This run uses the IHP SG13G2 PDK with a modified .lib file. The gates' delay, capacitance and power values were changed, so the results differ from those of the original IHP SG13G2. The other PDK files (.lef, .gds, wire RC) are unchanged.

[src/rtl/mem_arbiter.sv]
// Shared single-port memory arbiter: data stage has fixed priority over fetch.
// Optional access timeout enabled by defining MEM_ARBITER_TIMEOUT_EN.
module mem_arbiter (
    input  logic        clock,
    input  logic        reset,
    input  logic        if_req,
    input  logic [31:0] if_addr,
    output logic        if_ready,
    output logic [31:0] if_data,
    input  logic        dm_read,
    input  logic        dm_write,
    input  logic [31:0] dm_addr,
    input  logic [31:0] dm_wdata,
    output logic        dm_ready,
    output logic [31:0] dm_rdata,
    output logic        mem_req,
    output logic        mem_we,
    output logic [31:0] mem_addr,
    output logic [31:0] mem_wdata,
    input  logic        mem_ack,
    input  logic [31:0] mem_rdata,
    output logic        stall,
    output logic        err
);

    typedef enum logic [1:0] {IDLE, DATA, FETCH, DONE} state_t;

    state_t state;
    logic   own_dm;

`ifdef MEM_ARBITER_TIMEOUT_EN
    logic [3:0] cnt;
`else
    assign err = 1'b0;
`endif

    // Word alignment drops the byte offset.
    logic unused_addr_bits;
    assign unused_addr_bits = ^{if_addr[1:0], dm_addr[1:0]};

    assign stall = ((dm_read | dm_write) & ~dm_ready) | (if_req & ~if_ready);

    always_ff @(posedge clock or posedge reset) begin
        if (reset) begin
            state     <= IDLE;
            own_dm    <= 1'b0;
            mem_req   <= 1'b0;
            mem_we    <= 1'b0;
            mem_addr  <= '0;
            mem_wdata <= '0;
            if_ready  <= 1'b0;
            dm_ready  <= 1'b0;
            if_data   <= '0;
            dm_rdata  <= '0;
`ifdef MEM_ARBITER_TIMEOUT_EN
            cnt       <= '0;
            err       <= 1'b0;
`endif
        end else begin
            unique case (state)
                IDLE: begin
                    if (dm_read | dm_write) begin
                        state     <= DATA;
                        own_dm    <= 1'b1;
                        mem_req   <= 1'b1;
                        mem_we    <= dm_write;
                        mem_addr  <= {dm_addr[31:2], 2'b00};
                        mem_wdata <= dm_wdata;
`ifdef MEM_ARBITER_TIMEOUT_EN
                        cnt       <= '0;
`endif
                    end else if (if_req) begin
                        state    <= FETCH;
                        own_dm   <= 1'b0;
                        mem_req  <= 1'b1;
                        mem_we   <= 1'b0;
                        mem_addr <= {if_addr[31:2], 2'b00};
`ifdef MEM_ARBITER_TIMEOUT_EN
                        cnt      <= '0;
`endif
                    end
                end
                DATA, FETCH: begin
                    if (mem_ack) begin
                        state   <= DONE;
                        mem_req <= 1'b0;
                        mem_we  <= 1'b0;
                        if (own_dm) begin
                            dm_ready <= 1'b1;
                            if (!mem_we) dm_rdata <= mem_rdata;
                        end else begin
                            if_ready <= 1'b1;
                            if_data  <= mem_rdata;
                        end
`ifdef MEM_ARBITER_TIMEOUT_EN
                    end else if (cnt == 4'd14) begin
                        // This busy cycle brings the count to 15: give up.
                        cnt     <= cnt + 4'd1;
                        state   <= DONE;
                        mem_req <= 1'b0;
                        mem_we  <= 1'b0;
                        err     <= 1'b1;
                        if (own_dm) begin
                            dm_ready <= 1'b1;
                            dm_rdata <= '0;
                        end else begin
                            if_ready <= 1'b1;
                            if_data  <= '0;
                        end
                    end else begin
                        cnt <= cnt + 4'd1;
`endif
                    end
                end
                DONE: begin
                    state    <= IDLE;
                    if_ready <= 1'b0;
                    dm_ready <= 1'b0;
`ifdef MEM_ARBITER_TIMEOUT_EN
                    err      <= 1'b0;
`endif
                end
                default: state <= IDLE;
            endcase
        end
    end

endmodule

[config.mk]
export PLATFORM = ihp-sg13g2
export DESIGN_NAME = mem_arbiter
export DESIGN_NICKNAME = d
export VERILOG_FILES = /design/src/rtl/mem_arbiter.sv
export SDC_FILE = /design/constraint.sdc
export NUM_CORES = 1
export LEC_CHECK = 0
export BUFFER_PORTS_ARGS = -buffer_cell sg13g2_buf_4
export CAP_MARGIN = 20
export CORE_UTILIZATION = 52
export DETAILED_ROUTE_END_ITERATION = 8
export GPL_TIMING_DRIVEN = 0
export LIB_FILES = /design/modified/sg13g2_stdcell_typ_1p20V_25C.lib
export MAX_ROUTING_LAYER = Metal4
export PLACE_DENSITY = 0.9
export SYNTH_ARGS = -nofsm -noshare
export SYNTH_HDL_FRONTEND = slang
export SYNTH_SLANG_ARGS = --single-unit
export TNS_END_PERCENT = 10
[constraint.sdc]
create_clock -name clock -period 12.6 [get_ports clock]
set_input_delay 1.26 -clock clock [delete_from_list [all_inputs] [get_ports clock]]
set_output_delay 1.26 -clock clock [all_outputs]
set_load 0.03 [all_outputs]
[ihp-sg13g2_excerpts/config.mk]
# Some lines of ihp-sg13g2/config.mk
# A value set with ?= is a default, which the design's own settings replace.
export DONT_USE_CELLS += \
sg13g2_lgcp_1 \
sg13g2_sighold \
sg13g2_slgcp_1 \
sg13g2_dfrbp_2
export CORE_MARGIN ?= 17.5
export PLACE_DENSITY ?= 0.65
export MIN_ROUTING_LAYER    ?= Metal2
export MAX_ROUTING_LAYER    ?= Metal5
[ihp-sg13g2_excerpts/tech.lef]
# Some lines of ihp-sg13g2/lef/sg13g2_tech.lef
LAYER Metal2
  TYPE ROUTING ;
  DIRECTION VERTICAL ;
  PITCH 0.48 ;
  WIDTH 0.20 ;
END Metal2
LAYER Metal3
  TYPE ROUTING ;
  DIRECTION HORIZONTAL ;
  PITCH 0.42 ;
  WIDTH 0.20 ;
END Metal3
LAYER Metal4
  TYPE ROUTING ;
  DIRECTION VERTICAL ;
  PITCH 0.48 ;
  WIDTH 0.20 ;
END Metal4
LAYER Metal5
  TYPE ROUTING ;
  DIRECTION HORIZONTAL ;
  PITCH 0.42 ;
  WIDTH 0.20 ;
END Metal5
# Some lines of ihp-sg13g2/lef/sg13g2_stdcell.lef
SITE CoreSite
  CLASS CORE ;
  SIZE 0.48 BY 3.78 ;
END CoreSite
[ihp-sg13g2_excerpts/setRC.tcl]
# Some lines of ihp-sg13g2/setRC.tcl
# Resistance in kohm and capacitance in pF, per um of wire. Final timing uses extracted values instead.
set_layer_rc -layer Metal2 -resistance 2.53519E-03 -capacitance 1.69121E-04
set_layer_rc -layer Metal3 -resistance 1.54329E-03 -capacitance 1.82832E-04
set_layer_rc -layer Metal4 -resistance 6.31424E-04 -capacitance 1.66454E-04
set_layer_rc -layer Metal5 -resistance 6.84051E-04 -capacitance 8.57431E-05
set_wire_rc -signal -resistance 2.07259E-03 -capacitance 1.73072E-04
set_wire_rc -clock -resistance 2.48603E-03 -capacitance 1.44812E-04
[ihp-sg13g2_excerpts/modified/cells.lib]
/* modified .lib: these are not the original PDK's values */
/* An excerpt, not the whole library; the values are the modified ones that the flow read. It holds,
   for a selection of cell families, the type with the most total area after synthesis of run 1. It
   also covers part of the worst setup path after layout of run 1. Some of that path's arcs have
   their delay table, with only the index points near the path's slews and loads. Further tables are
   examples, with their first few index points only. Other cells, attributes and tables are omitted.
   */
/* /design/modified/sg13g2_stdcell_typ_1p20V_25C.lib (modified) */
library (sg13g2_stdcell_typ_1p20V_25C) {
  delay_model : table_lookup;
  capacitive_load_unit (1,pf);
  leakage_power_unit : "1pW";
  time_unit : "1ns";
  voltage_unit : "1V";
  nom_voltage : 1.2;
  power_lut_template (POWER_7x7ds1) {
    variable_1 : input_transition_time;
    variable_2 : total_output_net_capacitance;
  }
  lu_table_template (TIMING_DELAY_7x7ds1) {
    variable_1 : input_net_transition;
    variable_2 : total_output_net_capacitance;
  }
  power_lut_template (passive_POWER_7x1ds1) {
    variable_1 : input_transition_time;
  }
  cell (sg13g2_a22oi_1) {
    area : 10.8486;
    cell_leakage_power : 180.525;
    pin (Y) {
      direction : "output";
      function : "!((A1*A2)+(B1*B2))";
      timing () {
        related_pin : "A1";
        timing_sense : negative_unate;
        timing_type : combinational;
        cell_rise (TIMING_DELAY_7x7ds1) {
          index_1 ("0.0186, 0.0966");
          index_2 ("0.001, 0.0234, 0.039");
          values ( \
            "0.0773277, 0.265336, 0.39431", \
            "0.1173, 0.312964, 0.442471" \
          );
        }
      }
    }
    pin (A1) {
      direction : "input";
      capacitance : 0.00363122;
    }
    pin (A2) {
      direction : "input";
      capacitance : 0.00362196;
    }
    pin (B1) {
      direction : "input";
      capacitance : 0.00355431;
    }
    pin (B2) {
      direction : "input";
      capacitance : 0.00352801;
    }
  }
  cell (sg13g2_and2_1) {
    area : 9.072;
    cell_leakage_power : 235.313;
    pin (X) {
      direction : "output";
      function : "(A*B)";
      timing () {
        related_pin : "A";
        timing_sense : positive_unate;
        timing_type : combinational;
        cell_rise (TIMING_DELAY_7x7ds1) {
          index_1 ("0.0186, 0.0966, 0.174");
          index_2 ("0.001, 0.0234");
          values ( \
            "0.078231, 0.159397", \
            "0.116215, 0.198529", \
            "0.141141, 0.22443" \
          );
        }
      }
    }
    pin (A) {
      direction : "input";
      capacitance : 0.00383927;
    }
    pin (B) {
      direction : "input";
      capacitance : 0.00382954;
    }
  }
  cell (sg13g2_buf_16) {
    area : 45.36;
    cell_leakage_power : 1510.08;
    pin (X) {
      direction : "output";
      function : "A";
      internal_power () {
        related_pin : "A";
        rise_power (POWER_7x7ds1) {
          index_1 ("0.0186, 0.0966");
          index_2 ("0.001, 0.3744, 0.624");
          values ( \
            "0.0666552, 0.0741762, 0.0746775", \
            "0.0656071, 0.0708273, 0.0725598" \
          );
        }
      }
    }
    pin (A) {
      direction : "input";
      capacitance : 0.0194369;
    }
  }
  cell (sg13g2_buf_4) {
    area : 14.5152;
    pin (X) {
      direction : "output";
      function : "A";
      timing () {
        related_pin : "A";
        timing_sense : positive_unate;
        timing_type : combinational;
        cell_fall (TIMING_DELAY_7x7ds1) {
          index_1 ("0.0186, 0.0966, 0.174, 0.3294");
          index_2 ("0.001, 0.0936, 0.156");
          values ( \
            "0.106156, 0.215298, 0.2755", \
            "0.169737, 0.280593, 0.341062", \
            "0.211692, 0.326096, 0.38651", \
            "0.271395, 0.394033, 0.454656" \
          );
        }
      }
    }
    pin (A) {
      direction : "input";
      capacitance : 0.00422045;
    }
  }
  cell (sg13g2_buf_8) {
    area : 23.5872;
    pin (X) {
      direction : "output";
      function : "A";
      timing () {
        related_pin : "A";
        timing_sense : positive_unate;
        timing_type : combinational;
        cell_rise (TIMING_DELAY_7x7ds1) {
          index_1 ("0.174, 0.3294, 0.6408");
          index_2 ("0.001, 0.1872");
          values ( \
            "0.201069, 0.330235", \
            "0.261535, 0.398288", \
            "0.344903, 0.497901" \
          );
        }
      }
    }
    pin (A) {
      direction : "input";
      capacitance : 0.00976499;
    }
  }
  cell (sg13g2_dfrbpq_1) {
    area : 48.9888;
    cell_leakage_power : 561.568;
    pin (Q) {
      direction : "output";
      function : "IQ";
      timing () {
        related_pin : "CLK";
        timing_sense : non_unate;
        timing_type : rising_edge;
        cell_rise (TIMING_DELAY_7x7ds1) {
          index_1 ("0.0186, 0.0966, 0.174");
          index_2 ("0.001, 0.0234");
          values ( \
            "0.248536, 0.352274", \
            "0.308274, 0.412926", \
            "0.349088, 0.453548" \
          );
        }
      }
    }
    pin (CLK) {
      direction : "input";
      capacitance : 0.00301895;
      internal_power () {
        rise_power (passive_POWER_7x1ds1) {
          index_1 ("0.0186, 0.0966, 0.174");
          values ( \
            "0.00916884, 0.00884821, 0.00887013" \
          );
        }
      }
    }
    pin (D) {
      direction : "input";
      capacitance : 0.00154739;
    }
    pin (RESET_B) {
      direction : "input";
      capacitance : 0.00554446;
    }
    ff (IQ,IQN) {
      clear : "RESET_B'";
      clocked_on : "CLK";
      next_state : "D";
    }
  }
  cell (sg13g2_inv_1) {
    area : 5.4432;
    cell_leakage_power : 68.0435;
    pin (Y) {
      direction : "output";
      function : "!(A)";
      timing () {
        related_pin : "A";
        timing_sense : negative_unate;
        timing_type : combinational;
        cell_rise (TIMING_DELAY_7x7ds1) {
          index_1 ("0.0186, 0.0966, 0.174");
          index_2 ("0.001, 0.0234, 0.039");
          values ( \
            "0.0339318, 0.14008, 0.211426", \
            "0.0657251, 0.210175, 0.284364", \
            "0.0816078, 0.265699, 0.348541" \
          );
        }
      }
    }
    pin (A) {
      direction : "input";
      capacitance : 0.0031542;
    }
  }
  cell (sg13g2_mux2_1) {
    area : 18.144;
    cell_leakage_power : 206.925;
    pin (X) {
      direction : "output";
      function : "(!S*A0)+(S*A1)";
      timing () {
        related_pin : "A0";
        timing_sense : positive_unate;
        timing_type : combinational;
        cell_rise (TIMING_DELAY_7x7ds1) {
          index_1 ("0.0186, 0.0966, 0.174");
          index_2 ("0.001, 0.0234, 0.039");
          values ( \
            "0.115866, 0.219437, 0.284538", \
            "0.16795, 0.272008, 0.337251", \
            "0.203392, 0.308761, 0.374213" \
          );
        }
      }
      internal_power () {
        related_pin : "S";
        rise_power (POWER_7x7ds1) {
          index_1 ("0.0186, 0.0966, 0.174");
          index_2 ("0.001, 0.0234");
          values ( \
            "0.0131613, 0.0137132", \
            "0.0130289, 0.0135528", \
            "0.0129836, 0.0134049" \
          );
        }
      }
    }
    pin (A0) {
      direction : "input";
      capacitance : 0.00333666;
    }
    pin (A1) {
      direction : "input";
      capacitance : 0.00346153;
    }
    pin (S) {
      direction : "input";
      capacitance : 0.00606037;
    }
  }
  cell (sg13g2_nand2b_1) {
    area : 9.072;
    cell_leakage_power : 151.769;
    pin (Y) {
      direction : "output";
      function : "!(!A_N*B)";
      timing () {
        related_pin : "A_N";
        timing_sense : positive_unate;
        timing_type : combinational;
        cell_rise (TIMING_DELAY_7x7ds1) {
          index_1 ("0.0186, 0.0966");
          index_2 ("0.001, 0.0234");
          values ( \
            "0.067196, 0.151656", \
            "0.110219, 0.195416" \
          );
        }
      }
    }
    pin (A_N) {
      direction : "input";
      capacitance : 0.00336327;
    }
    pin (B) {
      direction : "input";
      capacitance : 0.00453806;
    }
  }
  cell (sg13g2_nor2_2) {
    area : 10.8864;
    cell_leakage_power : 207.326;
    pin (Y) {
      direction : "output";
      function : "!(A+B)";
      timing () {
        related_pin : "B";
        timing_sense : negative_unate;
        timing_type : combinational;
        cell_rise (TIMING_DELAY_7x7ds1) {
          index_1 ("0.0186, 0.0966");
          index_2 ("0.039, 0.0648");
          values ( \
            "0.163822, 0.24833", \
            "0.203315, 0.288416" \
          );
        }
      }
    }
    pin (A) {
      direction : "input";
      capacitance : 0.00702202;
    }
    pin (B) {
      direction : "input";
      capacitance : 0.00678123;
    }
  }
  cell (sg13g2_o21ai_1) {
    area : 9.072;
    cell_leakage_power : 103.845;
    pin (Y) {
      direction : "output";
      function : "!((A1+A2)*B1)";
      timing () {
        related_pin : "A2";
        timing_sense : negative_unate;
        timing_type : combinational;
        cell_fall (TIMING_DELAY_7x7ds1) {
          index_1 ("0.3294, 0.6408, 1.263");
          index_2 ("0.001, 0.0234");
          values ( \
            "0.142677, 0.38585", \
            "0.16733, 0.496801", \
            "0.188627, 0.651706" \
          );
        }
      }
    }
    pin (A1) {
      direction : "input";
      capacitance : 0.00401214;
    }
    pin (A2) {
      direction : "input";
      capacitance : 0.00397531;
    }
    pin (B1) {
      direction : "input";
      capacitance : 0.00381946;
    }
  }
  cell (sg13g2_or2_2) {
    area : 10.8864;
    cell_leakage_power : 297.571;
    pin (X) {
      direction : "output";
      function : "(A+B)";
      timing () {
        related_pin : "A";
        timing_sense : positive_unate;
        timing_type : combinational;
        cell_rise (TIMING_DELAY_7x7ds1) {
          index_1 ("0.0186, 0.0966");
          index_2 ("0.001, 0.0468");
          values ( \
            "0.0905453, 0.187934", \
            "0.147046, 0.24548" \
          );
        }
      }
    }
    pin (A) {
      direction : "input";
      capacitance : 0.00343853;
    }
    pin (B) {
      direction : "input";
      capacitance : 0.00319708;
    }
  }
  cell (sg13g2_tielo) {
    area : 7.2576;
    cell_leakage_power : 59.005;
    pin (L_LO) {
      direction : "output";
      function : "0";
    }
  }
  cell (sg13g2_xor2_1) {
    area : 14.5152;
    cell_leakage_power : 249.503;
    pin (X) {
      direction : "output";
      function : "(A^B)";
      timing () {
        related_pin : "A";
        timing_sense : non_unate;
        timing_type : combinational;
        cell_rise (TIMING_DELAY_7x7ds1) {
          index_1 ("0.0186, 0.0966");
          index_2 ("0.001, 0.0234");
          values ( \
            "0.071646, 0.232614", \
            "0.106554, 0.272996" \
          );
        }
      }
    }
    pin (A) {
      direction : "input";
      capacitance : 0.00603253;
    }
    pin (B) {
      direction : "input";
      capacitance : 0.00539239;
    }
  }
}
The following results are with the modified .lib, not the original.
* After elaboration in Yosys (flattened, before gate mapping)
Index checks and enable logic that the tools add are counted.
Storage, ports and cells: register bits after elaboration 135, bits of input ports 134
Operators by class: equality and inequality tests 7, multiplexer cells 20, bitwise operators 8, reductions and logical operators 13
Operator list (number):
- $mux W32 | 2
- $reduce_and A3 Y1 | 4
- $mux W1 | 10
- $pmux W1 S2 | 4
- $mux W2 | 3
- $ne A2 B2 Y1 const B | 3
- $pmux W2 S3 | 1
- $reduce_and A2 Y1 | 3
- $reduce_bool A2 Y1 | 3
- $eq A2 B2 Y1 const B | 2
- $not A1 Y1 | 4
- $reduce_and A4 Y1 | 1
- $ne A3 B3 Y1 const B | 1
- $and A1 B1 Y1 | 2
- $eq A2 B1 Y1 const B | 1
- $logic_not A2 Y1 | 1
- $or A1 B1 Y1 | 2
- $reduce_or A2 Y1 | 1

* Longest topological paths before layout
Gate-level depths: netlist of run 1.
depth after elaboration 4, mapped depth 5, gate-level depth less buffers 3

* Worst setup path before layout of run 1
No wires, ideal clock.
path type input to output, from input port dm_read, to output port stall, data arrival time 2037 ps, setup slack 9303 ps, cell stages on the path 3, cell sequence nor2_2 > buf_8 > o21ai_1
On the way: cells in the longest elaborated chain, start to end 3
RTL lines:
- start: declaration | RTL line 10 | input logic dm_read,
- $or A1 B1 Y1 | RTL line 41 | assign stall = ((dm_read | dm_write) & ~dm_ready) | (if_req & ~if_ready);
- $and A1 B1 Y1 | RTL line 41
- $or A1 B1 Y1 | RTL line 41
- end: declaration | RTL line 22 | output logic stall,
Every way passes these cells.

* Worst setup path after layout of run 1
from input port dm_write, to output port stall
On the way: cells in the longest elaborated chain, start to end 3
RTL lines:
- start: declaration | RTL line 11 | input logic dm_write,
- $or A1 B1 Y1 | RTL line 41
- $and A1 B1 Y1 | RTL line 41
- $or A1 B1 Y1 | RTL line 41
Every way passes these cells.

* The excerpt's cells in the synthesized netlist of run 1
Cells by type:
- dfrbpq_1 | number 133, area 6515.5 sq um
- mux2_1 | number 154, area 2794.2 sq um
- buf_16 | number 8, area 362.9 sq um
- buf_8 | number 9, area 212.3 sq um
- o21ai_1 | number 5, area 45.4 sq um
- nor2_2 | number 3, area 32.7 sq um
- nand2b_1 | number 3, area 27.2 sq um
- inv_1 | number 4, area 21.8 sq um
- a22oi_1 | number 2, area 21.7 sq um
- and2_1 | number 2, area 18.1 sq um
- xor2_1 | number 1, area 14.5 sq um
- or2_2 | number 1, area 10.9 sq um
- tielo | number 1, area 7.3 sq um
- other types (11) | number 20, area 205.0 sq um
- all cells | number 346, area 10289.4 sq um

* Cell delays on the worst setup path of the routed design of run 1
Extracted parasitics: loads include the wires, and delays are computed at the effective capacitance, not at the whole load.
Start of the path: path type input to output, input arrival 1.2600 ns
Arcs:
- buf_4 | arc A to X, transitions fall to fall, wire delay to the input 0.0003 ns, slew at the input 0.0006 ns, fanout 3, load 0.0174 pF, cell delay 0.1107 ns
- nor2_2 | arc B to Y, transitions fall to rise, wire delay to the input 0.0002 ns, slew at the input 0.0457 ns, fanout 7, load 0.0638 pF, cell delay 0.2584 ns
- buf_8 | arc A to X, transitions rise to rise, wire delay to the input 0.0008 ns, slew at the input 0.3086 ns, fanout 3, load 0.0276 pF, cell delay 0.2728 ns
- buf_1 | arc A to X, transitions rise to rise, wire delay to the input 0.0002 ns, slew at the input 0.0677 ns, fanout 8, load 0.0643 pF, cell delay 0.4255 ns
- o21ai_1 | arc A2 to Y, transitions rise to fall, wire delay to the input 0.0006 ns, slew at the input 0.4513 ns, fanout 1, load 0.0047 pF, cell delay 0.1975 ns
- buf_4 | arc A to X, transitions fall to fall, wire delay to the input 0.0000 ns, slew at the input 0.1423 ns, fanout 1, load 0.0384 pF, cell delay 0.2395 ns
At the end point: data arrival time 2.7675 ns, required time 11.3400 ns, setup slack 8.5725 ns

The following results are with the modified .lib, not the original.
==> impl_metrics.prom, run 1 <==
# TYPE chip_impl_metric gauge
chip_impl_info{name="ctsRootBufferMaster",value="sg13g2_buf_8"} 1
chip_impl_metric{name="core_region",unit="sq mm"} 0.01907
chip_impl_metric{name="n_fill_cell",unit=""} 572
chip_impl_metric{name="post_cts_resized",unit=""} 0
chip_impl_metric{name="synth.yosys.warnings",unit=""} 1
chip_impl_metric{name="grt_remaining_overflow",unit=""} 0
chip_impl_metric{name="setup_tns",unit="ns"} 0
chip_impl_metric{name="grt_max_degree",unit=""} 17
chip_impl_metric{name="hold_buffer_count_at_cts",unit=""} 0
chip_impl_metric{name="clkTransAtPathRegs",unit="ns"} 0.04
chip_impl_metric{name="first_iter_violations",unit=""} 150
chip_impl_metric{name="final_util",unit="%"} 83.36
chip_impl_metric{name="antenna_violating_nets_post_route",unit=""} 0
chip_impl_metric{name="ys_seq_area_share",unit="%"} 63.32
chip_impl_info{name="synth_comb_area_leader",value="multiplexers"} 1
chip_impl_info{name="timing.setup.critical_path_class",value="in -> out"} 1
chip_impl_metric{name="timing.critical_path.required",unit="ns"} 11.34
chip_impl_metric{name="max-cap-violations",unit=""} 0
chip_impl_metric{name="detail_route.wirelength.metal2",unit="um"} 15230
chip_impl_info{name="failed_checks",value="max-fanout violations"} 1
chip_impl_metric{name="multiplexer_share_of_the_synthesized_area",unit="%"} 27.54
chip_impl_metric{name="fin_worst_skew",unit="ns"} 0.01136
chip_impl_metric{name="die_w",unit="um"} 175.7
chip_impl_metric{name="floorplan.tapcells",unit=""} 0
chip_impl_info{name="tritoncts_clock_tree",value="done"} 1
chip_impl_metric{name="tightestPinTransition",unit="ns"} 0.5119
chip_impl_metric{name="grtUsageTotal",unit="%"} 15.44
chip_impl_metric{name="hold_viol_final",unit=""} 0
chip_impl_metric{name="metal3_wirelength",unit="um"} 9833
chip_impl_metric{name="cellLeakagePower",unit="uW"} 0.4188
chip_impl_metric{name="drv_fanout",unit=""} 1
chip_impl_metric{name="synth.distinct_cells",unit=""} 24
chip_impl_metric{name="design.die.area",unit="sq mm"} 0.03086
chip_impl_metric{name="max_freq",unit="MHz"} 248.3
chip_impl_metric{name="initial_core_util",unit="%"} 53.95
chip_impl_metric{name="route.detailed.drc",unit=""} 0
chip_impl_metric{name="avgSynthCellArea",unit="sq um"} 29.74
chip_impl_metric{name="ys_seq_elements",unit=""} 133
chip_impl_metric{name="final_net_count",unit=""} 833
chip_impl_metric{name="clock_sinks",unit=""} 133
chip_impl_metric{name="wl",unit="um"} 25400
chip_impl_metric{name="setup_viol",unit=""} 0
chip_impl_metric{name="detailedPlacementHpwl",unit="um"} 20150
chip_impl_metric{name="port_buffers",unit=""} 260
chip_impl_metric{name="synth-simple-area-share",unit="%"} 1.940
chip_impl_metric{name="cts_setup_buffers",unit=""} 0
chip_impl_metric{name="timing_max_transition_violations_final",unit=""} 0
chip_impl_metric{name="parity_gate_share_of_the_synthesized_area_counting_xor_and_xnor_cells",unit="%"} 0.1411
chip_impl_metric{name="drt_first_pass_iters",unit=""} 4
chip_impl_metric{name="global_route_wire_length_before_repair",unit="um"} 37570
chip_impl_metric{name="first_global_vias",unit=""} 4524
chip_impl_metric{name="relative_max_transition_margin",unit="%"} 79.59
chip_impl_metric{name="route.metal4.wl",unit="um"} 342
chip_impl_metric{name="power.ir.vdd_worst",unit="V"} 0.005904
chip_impl_metric{name="antenna_diode_count",unit=""} 0
chip_impl_metric{name="viasPerCell",unit=""} 5.811
chip_impl_metric{name="worst-path-max-fanout",unit=""} 8
chip_impl_metric{name="clock_latency_reported_for_the_late_side_of_the_worst_skew_pair",unit="ns"} 0.73
chip_impl_info{name="setup.worst_path.start_class",value="input pin"} 1
chip_impl_metric{name="area_of_the_mapped_netlist",unit="sq mm"} 0.01029
chip_impl_metric{name="synth_compound_area_share",unit="%"} 0.9691
chip_impl_metric{name="cts_buffers",unit=""} 49
chip_impl_metric{name="core.rowCount",unit=""} 36
chip_impl_metric{name="post-route-period-util",unit="%"} 31.96
chip_impl_info{name="worst_setup_path_end_kind",value="primary output"} 1
chip_impl_info{name="rsz0062_at_grt",value="false"} 1
chip_impl_metric{name="io_pins",unit=""} 268
chip_impl_metric{name="h-tree-depth",unit=""} 5
chip_impl_metric{name="routed_wire_length_per_instance",unit="um"} 36.19
chip_impl_metric{name="syn-instance-count",unit=""} 346
chip_impl_info{name="outcome",value="finished, violations left"} 1
chip_impl_metric{name="finalWeightedCongestion",unit=""} 0.7234
chip_impl_metric{name="via_count_of_the_routed_design",unit=""} 4079
chip_impl_metric{name="syn_to_final_growth",unit="%"} 54.52
chip_impl_info{name="hold_class",value="reg -> reg"} 1
chip_impl_metric{name="layout-drive-gt1-share",unit="%"} 47.72
chip_impl_metric{name="die_h",unit="um"} 175.7
chip_impl_metric{name="ctsLongestPathBuffers",unit=""} 3
chip_impl_metric{name="layout_min_cycle_time",unit="ns"} 4.027
chip_impl_metric{name="pwr_density_cell",unit="mW/mm^2"} 137.8
chip_impl_metric{name="grt_antenna_before_repair",unit=""} 0
chip_impl_metric{name="crit_arrival",unit="ns"} 2.77
synth_stat cells:
cell	instances	area, sq um
sg13g2_nand2b_2	1	14.52
sg13g2_xor2_1	1	14.52
sg13g2_tielo	1	7.258
sg13g2_mux2_1	154	2794
sg13g2_buf_8	9	212.3
sg13g2_nor2_2	3	32.66
sg13g2_nor2b_1	3	27.22
sg13g2_a21oi_1	2	18.14
sg13g2_a221oi_1	1	14.52
sg13g2_a22oi_1	2	21.70
sg13g2_nor3_1	1	9.072
sg13g2_inv_1	4	21.77
sg13g2_nor2_1	2	14.52
sg13g2_nand2_1	3	21.77
sg13g2_and3_2	1	12.70
sg13g2_and2_1	2	18.14
sg13g2_nand2b_1	3	27.22
sg13g2_buf_16	8	362.9
sg13g2_or2_2	1	10.89
sg13g2_nand2_2	1	10.89
sg13g2_buf_1	3	21.77
sg13g2_mux2_2	2	39.92
sg13g2_dfrbpq_1	133	6516
sg13g2_o21ai_1	5	45.36
cells in the final DEF, fill, tap and decap left out:
cell type        instances
sg13g2_a221oi_1          1
sg13g2_nand2b_2          1
sg13g2_and3_2            1
sg13g2_buf_16           24
sg13g2_buf_4           260
sg13g2_nor2_1            2
sg13g2_inv_1             9
sg13g2_buf_1            43
sg13g2_dfrbpq_1        133
sg13g2_mux2_2            2
sg13g2_buf_8            42
sg13g2_or2_2             1
sg13g2_nor2b_1           3
sg13g2_xor2_1            1
sg13g2_nand2b_1          3
sg13g2_nor2_2            3
sg13g2_nand2_1           3
sg13g2_tielo             3
sg13g2_a22oi_1           2
sg13g2_nand2_2           1
sg13g2_and2_1            2
sg13g2_o21ai_1           5
sg13g2_mux2_1          154
sg13g2_nor3_1            1
sg13g2_a21oi_1           2
final timing paths:
check / from / end / slack (ns) / cells past startpoint
max: dm_write / stall / 8.57 / 6
min: if_ready / if_ready / 0.51 / 2
max reg2reg: state[0] / dm_rdata[10] / 10.25 / 6
min reg2reg: if_ready / if_ready / 0.51 / 2
max in group asynchronous: reset / mem_addr[5] / 9.80 / 6
min in group asynchronous: reset / mem_addr[29] / 1.56 / 4
final cells by class:
class | count | area, sq um | area share [%]
sequential | 133 | 6516 | 40.98
timing repair buffer | 300 | 4064 | 25.56
multi-input combinational | 188 | 3148 | 19.80
clock buffer | 49 | 1504 | 9.460
buffer | 20 | 596.9 | 3.754
clock inverter | 5 | 27.22 | 0.1712
inverter | 4 | 21.77 | 0.1369
tie | 3 | 21.77 | 0.1369
registers in the layout, indices dropped and copies added (netlist names):
signal     flops
state          2
mem_wdata     32
if_ready       1
mem_addr      30
mem_we         1
dm_ready       1
dm_rdata      32
if_data       32
mem_req        1
own_dm         1
cell families after synthesis:
logic type | count (synthesis)
buffers and inverters | 24
and+or+nand+nor | 21
muxes | 156
AOI/OAI and AO/OA | 10
DFF | 133
xor gates and xnor gates | 1
other | 1
worst max-delay path, stage by stage:
cell and delay, ns:
sg13g2_buf_4 0.11, sg13g2_nor2_2 0.26, sg13g2_buf_8 0.27, sg13g2_buf_1 0.43, sg13g2_o21ai_1 0.20, sg13g2_buf_4 0.24
metal layers:
metal / up-vias / track usage (%) / part of all wire, %
Metal1: 2051 / - / -
Metal2: 1983 / 31.32 / 60
Metal3: 45 / 15.11 / 39
Metal4: 0 / 0 / 1.3
Metal5: - / - / 0
through the flow:
stage	hold slack, ns	worst slack (ns)	instance area [sq um]	power [uW]	cells
after CTS	0.5114	8.534	15900	2206	702
after global routing	0.5349	8.462	15900	2275	702
after detailed placement	0.5000	8.534	14370	1682	648
final	0.5082	8.573	15900	2192	702
after floorplan	0.4968	6.564	10300	1339	348
after global placement	0.4778	5.306	14080	1655	608
power by group:
part / total, uW / internal [uW] / switching, uW
registers: 811 / 717 / 94.4
logic: 865 / 480 / 384
clock network: 515 / 348 / 167
Note: power is estimated with default switching activity, not from simulation.
==> run 2, diff against run 1 <==
--- a/config.mk
+++ b/config.mk
@@ -5,14 +5,15 @@
 export SDC_FILE = /design/constraint.sdc
 export NUM_CORES = 1
 export LEC_CHECK = 0
+export ABC_AREA = 1
 export BUFFER_PORTS_ARGS = -buffer_cell sg13g2_buf_4
 export CAP_MARGIN = 20
-export CORE_UTILIZATION = 52
+export CORE_UTILIZATION = 50
 export DETAILED_ROUTE_END_ITERATION = 8
 export GPL_TIMING_DRIVEN = 0
 export LIB_FILES = /design/modified/sg13g2_stdcell_typ_1p20V_25C.lib
 export MAX_ROUTING_LAYER = Metal4
-export PLACE_DENSITY = 0.9
+export PLACE_DENSITY = 0.85
 export SYNTH_ARGS = -nofsm -noshare
 export SYNTH_HDL_FRONTEND = slang
 export SYNTH_SLANG_ARGS = --single-unit
==> constraint.sdc (replaced) <==
create_clock -name clock -period 3.94 [get_ports clock]
set_input_delay 0.394 -clock clock [delete_from_list [all_inputs] [get_ports clock]]
set_output_delay 0.394 -clock clock [all_outputs]
set_load 0.03 [all_outputs]
The following results are with the modified .lib, not the original.
==> run 2 against run 1 <==
Against the previous run:
- the flow still finishes with violations (max-fanout violations)
- hold slack got worse by 0.48 ns
- critical path depth increased by 4
- utilization shrank 0.80 points
- power rose to 3.2 times the previous value
- wire length up 20%
- highest routed layer unchanged
- flip-flop and latch count stayed put
- setup slack lost 8.1 ns
- area after synthesis increased by 7.3%
- cell area rose by 11%
- combinational power rose to 3.2 times the previous value
==> impl_metrics.prom, run 2 <==
# TYPE chip_impl_metric gauge
chip_impl_metric{name="syn_to_final_growth",unit="%"} 59.28
chip_impl_info{name="final_common_cell",value="sg13g2_buf_4"} 1
chip_impl_metric{name="timing_max_transition_violations_final",unit=""} 0
chip_impl_metric{name="port_buffers",unit=""} 260
chip_impl_info{name="cpLargestDelayFamily",value="buffers and inverters"} 1
chip_impl_info{name="ctsRootBufferMaster",value="sg13g2_buf_8"} 1
chip_impl_metric{name="wl",unit="um"} 30590
chip_impl_metric{name="n_fill_cell",unit=""} 707
chip_impl_info{name="synthDominantAreaCellType",value="sg13g2_dfrbpq_1"} 1
chip_impl_metric{name="grt_remaining_overflow",unit=""} 0
chip_impl_metric{name="antenna_diode_count",unit=""} 0
chip_impl_info{name="crit_chain",value="nor2_2, inv_4, nand3_1, nor2b_2, buf_16, buf_1, buf_16, buf_1, nor2_2, a21oi_2"} 1
chip_impl_metric{name="cts_buffers",unit=""} 49
chip_impl_info{name="failed_checks",value="max-fanout violations"} 1
chip_impl_metric{name="ys_seq_elements",unit=""} 133
chip_impl_metric{name="design.die.area",unit="sq mm"} 0.03371
chip_impl_metric{name="detailedPlacementHpwl",unit="um"} 22420
chip_impl_metric{name="floorplan.tapcells",unit=""} 0
chip_impl_metric{name="relative_max_transition_margin",unit="%"} 60.57
chip_impl_metric{name="global_route_wire_length_before_repair",unit="um"} 45280
chip_impl_info{name="synth_top_cells_by_count",value="sg13g2_dfrbpq_1, sg13g2_a21oi_1, sg13g2_nor2_1, sg13g2_nor2_2, sg13g2_a21oi_2"} 1
chip_impl_metric{name="io_pins",unit=""} 268
chip_impl_metric{name="drt_first_pass_iters",unit=""} 4
chip_impl_info{name="tritoncts_clock_tree",value="done"} 1
chip_impl_metric{name="core_region",unit="sq mm"} 0.02130
chip_impl_metric{name="area_of_the_mapped_netlist",unit="sq mm"} 0.01104
chip_impl_metric{name="cellLeakagePower",unit="uW"} 0.4884
chip_impl_metric{name="grt_antenna_before_repair",unit=""} 0
chip_impl_metric{name="clkTransAtPathRegs",unit="ns"} 0.05
chip_impl_metric{name="totalPowerFinal",unit="uW"} 7018
chip_impl_metric{name="die_h",unit="um"} 183.6
chip_impl_metric{name="power.net_switching",unit="uW"} 2385
chip_impl_metric{name="synth.distinct_cells",unit=""} 22
chip_impl_metric{name="via_count_of_the_routed_design",unit=""} 5303
chip_impl_metric{name="h-tree-depth",unit=""} 5
chip_impl_metric{name="p_int",unit="uW"} 4632
chip_impl_info{name="worst_setup_path_end_kind",value="register"} 1
chip_impl_metric{name="power.ir.vdd_worst",unit="V"} 0.01569
chip_impl_metric{name="first_global_vias",unit=""} 5813
chip_impl_info{name="synth_most_common_cell",value="sg13g2_dfrbpq_1"} 1
chip_impl_info{name="synth_area_leaders",value="sg13g2_dfrbpq_1, sg13g2_a21oi_1, sg13g2_a21oi_2, sg13g2_buf_16, sg13g2_mux2_1"} 1
chip_impl_metric{name="ys_seq_area_share",unit="%"} 59.00
chip_impl_metric{name="layout-drive-gt1-share",unit="%"} 46.74
chip_impl_metric{name="final_util",unit="%"} 82.56
chip_impl_metric{name="metal3_wirelength",unit="um"} 11960
chip_impl_metric{name="routed_wire_length_per_instance",unit="um"} 32.13
chip_impl_metric{name="setup_tns",unit="ns"} 0
chip_impl_metric{name="hold_viol_final",unit=""} 0
chip_impl_metric{name="final_net_count",unit=""} 1083
chip_impl_info{name="outcome",value="finished, violations left"} 1
chip_impl_metric{name="max_freq",unit="MHz"} 288.2
chip_impl_metric{name="cts_setup_buffers",unit=""} 0
chip_impl_info{name="setup.worst_path.start_class",value="register"} 1
chip_impl_metric{name="post_cts_resized",unit=""} 0
chip_impl_metric{name="core.rowCount",unit=""} 38
chip_impl_metric{name="ctsLongestPathBuffers",unit=""} 3
chip_impl_metric{name="route.metal4.wl",unit="um"} 807
chip_impl_metric{name="initial_core_util",unit="%"} 51.83
chip_impl_metric{name="synth.yosys.warnings",unit=""} 1
chip_impl_metric{name="post-synth-top-area-fraction",unit="%"} 59.00
chip_impl_metric{name="layout_min_cycle_time",unit="ns"} 3.469
chip_impl_info{name="hold_class",value="in -> reg"} 1
chip_impl_metric{name="timing.critical_path.required",unit="ns"} 4.42
chip_impl_metric{name="fin_worst_skew",unit="ns"} 0.01521
chip_impl_metric{name="post-route-period-util",unit="%"} 88.06
chip_impl_metric{name="clock_sinks",unit=""} 133
chip_impl_metric{name="die_w",unit="um"} 183.6
chip_impl_metric{name="grtUsageTotal",unit="%"} 16.74
chip_impl_metric{name="worst-path-max-fanout",unit=""} 8
chip_impl_metric{name="syn-instance-count",unit=""} 531
chip_impl_metric{name="route.detailed.drc",unit=""} 0
chip_impl_metric{name="setup_viol",unit=""} 0
chip_impl_metric{name="max-cap-violations",unit=""} 0
chip_impl_info{name="layout_common_cells",value="sg13g2_buf_4, sg13g2_dfrbpq_1, sg13g2_a21oi_1, sg13g2_buf_1"} 1
chip_impl_info{name="reg.largest.list",value="dm_rdata x32, if_data x32, mem_wdata x32"} 1
chip_impl_metric{name="crit_buf_inv",unit=""} 5
chip_impl_info{name="worst_path_max_delay_cell",value="sg13g2_buf_1"} 1
chip_impl_metric{name="share_comb_of_total_power",unit="%"} 39.7
chip_impl_metric{name="avgSynthCellArea",unit="sq um"} 20.80
chip_impl_metric{name="clockPowerShare",unit="%"} 23.6
chip_impl_metric{name="grt_max_degree",unit=""} 17
chip_impl_metric{name="tightestPinTransition",unit="ns"} 0.9888
chip_impl_metric{name="first_iter_violations",unit=""} 238
chip_impl_metric{name="finalWeightedCongestion",unit=""} 0.7302
chip_impl_metric{name="crit_arrival",unit="ns"} 3.95
chip_impl_metric{name="detail_route.wirelength.metal2",unit="um"} 17830
chip_impl_metric{name="power.switching_fraction",unit="%"} 33.99
chip_impl_info{name="synth_ff_type",value="sg13g2_dfrbpq_1"} 1
chip_impl_metric{name="pwr_density_cell",unit="mW/mm^2"} 399.0
chip_impl_metric{name="viasPerCell",unit=""} 5.570
chip_impl_metric{name="antenna_violating_nets_post_route",unit=""} 0
chip_impl_metric{name="cpPeakStageDelay",unit="ns"} 0.78
chip_impl_info{name="timing.setup.critical_path_class",value="reg -> reg"} 1
chip_impl_metric{name="power.sequential.fraction",unit="%"} 36.7
chip_impl_info{name="rsz0062_at_grt",value="false"} 1
chip_impl_metric{name="clock_latency_reported_for_the_late_side_of_the_worst_skew_pair",unit="ns"} 0.73
chip_impl_metric{name="drv_fanout",unit=""} 1
[run 2: power groups by stage]
stage	combinational, uW	sequential (uW)	clock [uW]
floorplan	1020	3100	0
global placement	2580	2560	0
detailed placement	2720	2570	0
CTS	2780	2560	1660
global route	2950	2620	1740
finish	2790	2580	1660
[run 2: timing repair]
action / 4_1_cts / 5_1_grt
hold endpoints to repair: 48 / 5
hold buffers: 46 / 5
endpoints found under the setup margin: 0 / 0
[run 2: kinds of logic after synthesis]
kind of cell    share of synthesized area, %
mux                                    5.258
other cells                          0.06572
compound gates                         12.98
flops                                  59.00
simple gates                           12.60
buf+inv                                10.09
[run 2: per-stage QoR]
stage	setup WS, ns	std cells	instance area (sq um)	hold WS [ns]
after floorplan	0.9502	533	11060	0.5318
after global placement	0.2115	793	14830	0.4640
after detailed placement	0.6099	846	15220	0.4673
after CTS	0.5088	946	17500	0.001107
after global routing	0.3032	952	17590	-0.005508
final	0.4705	952	17590	0.02811
[run 2: worst paths after layout]
path,cells past startpoint,slack [ns],start,to
worst max-delay path,10,0.47,state[0],dm_rdata[1]
worst min-delay path,3,0.03,if_addr[18],mem_addr[18]
worst max register to register,10,0.47,state[0],dm_rdata[1]
worst min register to register,2,0.49,mem_addr[22],mem_addr[22]
max in group asynchronous,6,2.21,reset,if_data[13]
min in group asynchronous,4,0.63,reset,if_data[8]
[run 2: worst reg2reg max path: stages, from the launching register on]
cell and delay [ns]:
sg13g2_dfrbpq_1 0.40, sg13g2_nor2_2 0.12, sg13g2_inv_4 0.10, sg13g2_nand3_1 0.22, sg13g2_nor2b_2 0.16, sg13g2_buf_16 0.19, sg13g2_buf_1 0.78, sg13g2_buf_16 0.42
sg13g2_buf_1 0.53, sg13g2_nor2_2 0.18, sg13g2_a21oi_2 0.14
[run 2: metal layers]
| layer | track usage (%) | up-vias | share of wire, % |
|---|---|---|---|
| Metal3 | 16.75 | 113 | 39 |
| Metal2 | 33.24 | 2511 | 58 |
| Metal1 | - | 2679 | - |
| Metal4 | 0.2125 | 0 | 2.6 |
| Metal5 | - | - | 0 |
[run 2: final cells by class]
type                       instances  area, sq um  share of cell area, %
buffer                            35        852.8                  4.848
clock buffer                      49         1504                  8.552
clock inverter                     5        27.22                 0.1547
inverter                          47        263.1                  1.496
multi-input combinational        315         3406                  19.36
sequential                       133         6516                  37.04
tie                                3        21.77                 0.1238
timing repair buffer             365         4999                  28.42
==> run 3, diff against run 2 <==
--- a/config.mk
+++ b/config.mk
@@ -8,12 +8,13 @@
 export ABC_AREA = 1
 export BUFFER_PORTS_ARGS = -buffer_cell sg13g2_buf_4
 export CAP_MARGIN = 20
-export CORE_UTILIZATION = 50
+export CORE_UTILIZATION = 51
+export CTS_BUF_LIST = sg13g2_buf_4
 export DETAILED_ROUTE_END_ITERATION = 8
 export GPL_TIMING_DRIVEN = 0
 export LIB_FILES = /design/modified/sg13g2_stdcell_typ_1p20V_25C.lib
 export MAX_ROUTING_LAYER = Metal4
-export PLACE_DENSITY = 0.85
+export PLACE_DENSITY = 0.87
 export SYNTH_ARGS = -nofsm -noshare
 export SYNTH_HDL_FRONTEND = slang
 export SYNTH_SLANG_ARGS = --single-unit
==> constraint.sdc (replaced) <==
create_clock -name clock -period 3.3 [get_ports clock]
set_input_delay 0.33 -clock clock [delete_from_list [all_inputs] [get_ports clock]]
set_output_delay 0.33 -clock clock [all_outputs]
set_load 0.03 [all_outputs]
The following results are with the modified .lib, not the original.
==> run 3 against run 2 <==
Against the previous run:
- the run still ends with max-fanout violations unresolved
- clock skew is 0.024 ns higher
- setup slack worse by 0.19 ns
- sequential power rose by 20%
- critical path depth is the same
==> impl_metrics.prom, run 3 (synthesized netlist as in run 2, its figures left out) <==
# TYPE chip_impl_metric gauge
chip_impl_info{name="outcome",value="finished, violations left"} 1
chip_impl_info{name="failed_checks",value="max-fanout violations"} 1
chip_impl_metric{name="max_freq",unit="MHz"} 331.3
chip_impl_info{name="timing.rr.start",value="state[0]"} 1
chip_impl_metric{name="number_of_cells_traversed_by_the_worst_hold_path",unit=""} 4
chip_impl_info{name="hold_class",value="in -> reg"} 1
chip_impl_metric{name="max-cap-violations",unit=""} 0
chip_impl_metric{name="setup_ws",unit="ns"} 0.2816
chip_impl_metric{name="timing_max_transition_violations_final",unit=""} 0
chip_impl_info{name="layout_common_cells",value="sg13g2_buf_4, sg13g2_dfrbpq_1, sg13g2_dlygate4sd3_1, sg13g2_a21oi_1, sg13g2_buf_1"} 1
chip_impl_metric{name="die_h",unit="um"} 182.1
chip_impl_metric{name="wl",unit="um"} 35360
chip_impl_metric{name="clkTransAtPathRegs",unit="ns"} 0.09
chip_impl_info{name="reg2reg_to",value="dm_rdata[5]"} 1
chip_impl_metric{name="setup_viol",unit=""} 0
chip_impl_metric{name="p_int",unit="uW"} 4718
chip_impl_info{name="tritoncts_clock_tree",value="done"} 1
chip_impl_metric{name="grt_remaining_overflow",unit=""} 0
chip_impl_metric{name="die_w",unit="um"} 182.1
chip_impl_metric{name="grtUsageTotal",unit="%"} 19.12
chip_impl_metric{name="ctsLongestPathBuffers",unit=""} 3
chip_impl_info{name="min-delay-start",value="dm_addr[14]"} 1
chip_impl_metric{name="totalPowerFinal",unit="uW"} 7489
chip_impl_metric{name="h-tree-depth",unit=""} 5
chip_impl_metric{name="route.detailed.drc",unit=""} 0
chip_impl_info{name="rsz0062_at_grt",value="false"} 1
chip_impl_metric{name="drv_fanout",unit=""} 1
chip_impl_metric{name="viasPerCell",unit=""} 5.907
chip_impl_metric{name="cellLeakagePower",unit="uW"} 0.4590
chip_impl_info{name="ctsRootBufferMaster",value="sg13g2_buf_4"} 1
chip_impl_metric{name="syn_to_final_growth",unit="%"} 62.93
chip_impl_metric{name="power.sequential.fraction",unit="%"} 41.2
chip_impl_metric{name="via_count_of_the_routed_design",unit=""} 6055
chip_impl_info{name="final_common_cell",value="sg13g2_buf_4"} 1
chip_impl_metric{name="timing.critical_path.required",unit="ns"} 2.97
chip_impl_metric{name="first_iter_violations",unit=""} 517
chip_impl_metric{name="route.metal4.wl",unit="um"} 3022
chip_impl_metric{name="cts_buffers",unit=""} 49
chip_impl_metric{name="power.switching_fraction",unit="%"} 36.99
chip_impl_metric{name="share_comb_of_total_power",unit="%"} 45.7
chip_impl_metric{name="clock_latency_reported_for_the_late_side_of_the_worst_skew_pair",unit="ns"} 0.78
chip_impl_metric{name="core_region",unit="sq mm"} 0.02110
chip_impl_metric{name="pwr_density_cell",unit="mW/mm^2"} 416.3
chip_impl_metric{name="design.die.area",unit="sq mm"} 0.03318
chip_impl_metric{name="floorplan.tapcells",unit=""} 0
chip_impl_metric{name="clockPowerShare",unit="%"} 13.0
chip_impl_metric{name="global_route_wire_length_before_repair",unit="um"} 50720
chip_impl_info{name="crit_chain",value="dlygate4sd3_1, buf_4, nor2_1, buf_2, buf_2, buf_1, inv_1, a22oi_1, inv_1, buf_4"} 1
chip_impl_metric{name="core.rowCount",unit=""} 38
chip_impl_info{name="setup.worst_path.start_class",value="input pin"} 1
chip_impl_metric{name="first_global_vias",unit=""} 6075
chip_impl_metric{name="initial_core_util",unit="%"} 52.34
chip_impl_metric{name="detailedPlacementHpwl",unit="um"} 22530
chip_impl_metric{name="clock_sinks",unit=""} 133
chip_impl_metric{name="antenna_violating_nets_post_route",unit=""} 0
chip_impl_info{name="worst_setup_path_end_kind",value="primary output"} 1
chip_impl_metric{name="worst-r2r-setup-slack",unit="ns"} 0.29
chip_impl_metric{name="detail_route.wirelength.metal2",unit="um"} 19660
chip_impl_metric{name="power.net_switching",unit="uW"} 2771
chip_impl_metric{name="grt_max_degree",unit=""} 17
chip_impl_info{name="worst_path_max_delay_cell",value="sg13g2_dlygate4sd3_1"} 1
chip_impl_metric{name="final_net_count",unit=""} 1156
chip_impl_metric{name="grt_antenna_before_repair",unit=""} 0
chip_impl_metric{name="crit_arrival",unit="ns"} 2.69
chip_impl_metric{name="drt_first_pass_iters",unit=""} 5
chip_impl_metric{name="power.ir.vdd_worst",unit="V"} 0.004947
chip_impl_metric{name="layout-drive-gt1-share",unit="%"} 43.61
chip_impl_metric{name="worst-path-max-fanout",unit=""} 8
chip_impl_metric{name="layout_min_cycle_time",unit="ns"} 3.018
chip_impl_metric{name="metal3_wirelength",unit="um"} 12680
chip_impl_metric{name="placement.setup.worst_slack",unit="ns"} -0.03333
chip_impl_metric{name="cpPeakStageDelay",unit="ns"} 0.65
chip_impl_metric{name="hold_viol_final",unit=""} 0
chip_impl_metric{name="fin_worst_skew",unit="ns"} 0.03928
chip_impl_metric{name="routed_wire_length_per_instance",unit="um"} 34.50
chip_impl_metric{name="finalWeightedCongestion",unit=""} 0.7525
chip_impl_info{name="timing.setup.critical_path_class",value="in -> out"} 1
chip_impl_metric{name="setup_tns",unit="ns"} 0
chip_impl_info{name="min_to",value="mem_addr[14]"} 1
chip_impl_metric{name="tightestPinTransition",unit="ns"} 0.5687
chip_impl_info{name="reg.largest.list",value="dm_rdata x32, if_data x32, mem_wdata x32"} 1
chip_impl_metric{name="io_pins",unit=""} 268
chip_impl_metric{name="relative_max_transition_margin",unit="%"} 77.32
chip_impl_metric{name="port_buffers",unit=""} 260
chip_impl_metric{name="final_util",unit="%"} 85.28
chip_impl_metric{name="antenna_diode_count",unit=""} 0
chip_impl_metric{name="post-route-period-util",unit="%"} 91.47
chip_impl_metric{name="reg2reg_depth",unit=""} 10
-- run 3: metrics by stage --
stage | area, sq um | cells | hold WS [ns]
4_1_cts | 17910 | 1019 | 0.003642
3_3_place_gp | 14830 | 793 | 0.4638
5_1_grt | 17990 | 1025 | 0.01542
6_report | 17990 | 1025 | 0.05478
3_5_place_dp | 15210 | 845 | 0.4664
2_1_floorplan | 11060 | 533 | 0.5318
-- run 3: worst max-delay path by stage --
stage,from,endpoint,slack (ns),cells past startpoint
after detailed placement,state[0],dm_rdata[0],-0.03,9
after floorplan,reset,dm_rdata[0],0.37,1
final,dm_write,stall,0.28,10
after CTS,state[0],if_data[25],0.1,10
after global placement,reset,if_data[5],-0.42,2
after global routing,dm_write,stall,0.13,10
-- run 3: final cells by class --
type / count / area, sq um
Timing Repair Buffer: 438 / 6194
Sequential cell: 133 / 6516
Fill cell: 617 / 3106
Clock buffer: 49 / 711.2
Tie cell: 3 / 21.77
Clock inverter: 5 / 27.22
Multi-Input combinational cell: 315 / 3406
Buffer: 35 / 852.8
Inverter: 47 / 263.1
-- run 3: power groups by stage --
stage               combinational [uW]  sequential [uW]  clock [uW]
floorplan                         1220             3700           0
global placement                  3070             3060           0
detailed placement                3250             3080           0
CTS                               3350             3050         954
global route                      3620             3140        1060
finish                            3430             3090         976
-- run 3: worst max-delay path: cells and delay by family --
family | cells | cell delay (ns)
compound gates | 1 | 0.14
simple gates | 1 | 0.08
buf+inv | 8 | 2.14
-- run 3: repair_timing --
action,4_1_cts,5_1_grt
endpoints found under the setup margin,27,5
setup buffers,0,0
hold buffers,120,4
endpoints found under the hold margin,126,3
gates resized for setup,1,1
-- run 3: per-layer routing --
metal   up-vias  GRT usage, %  part of all wire [%]
Metal5        -             -                     0
Metal4        0         1.432                   8.5
Metal3      328         17.19                    36
Metal2     2906         39.32                    56
Metal1     2821             -                     -
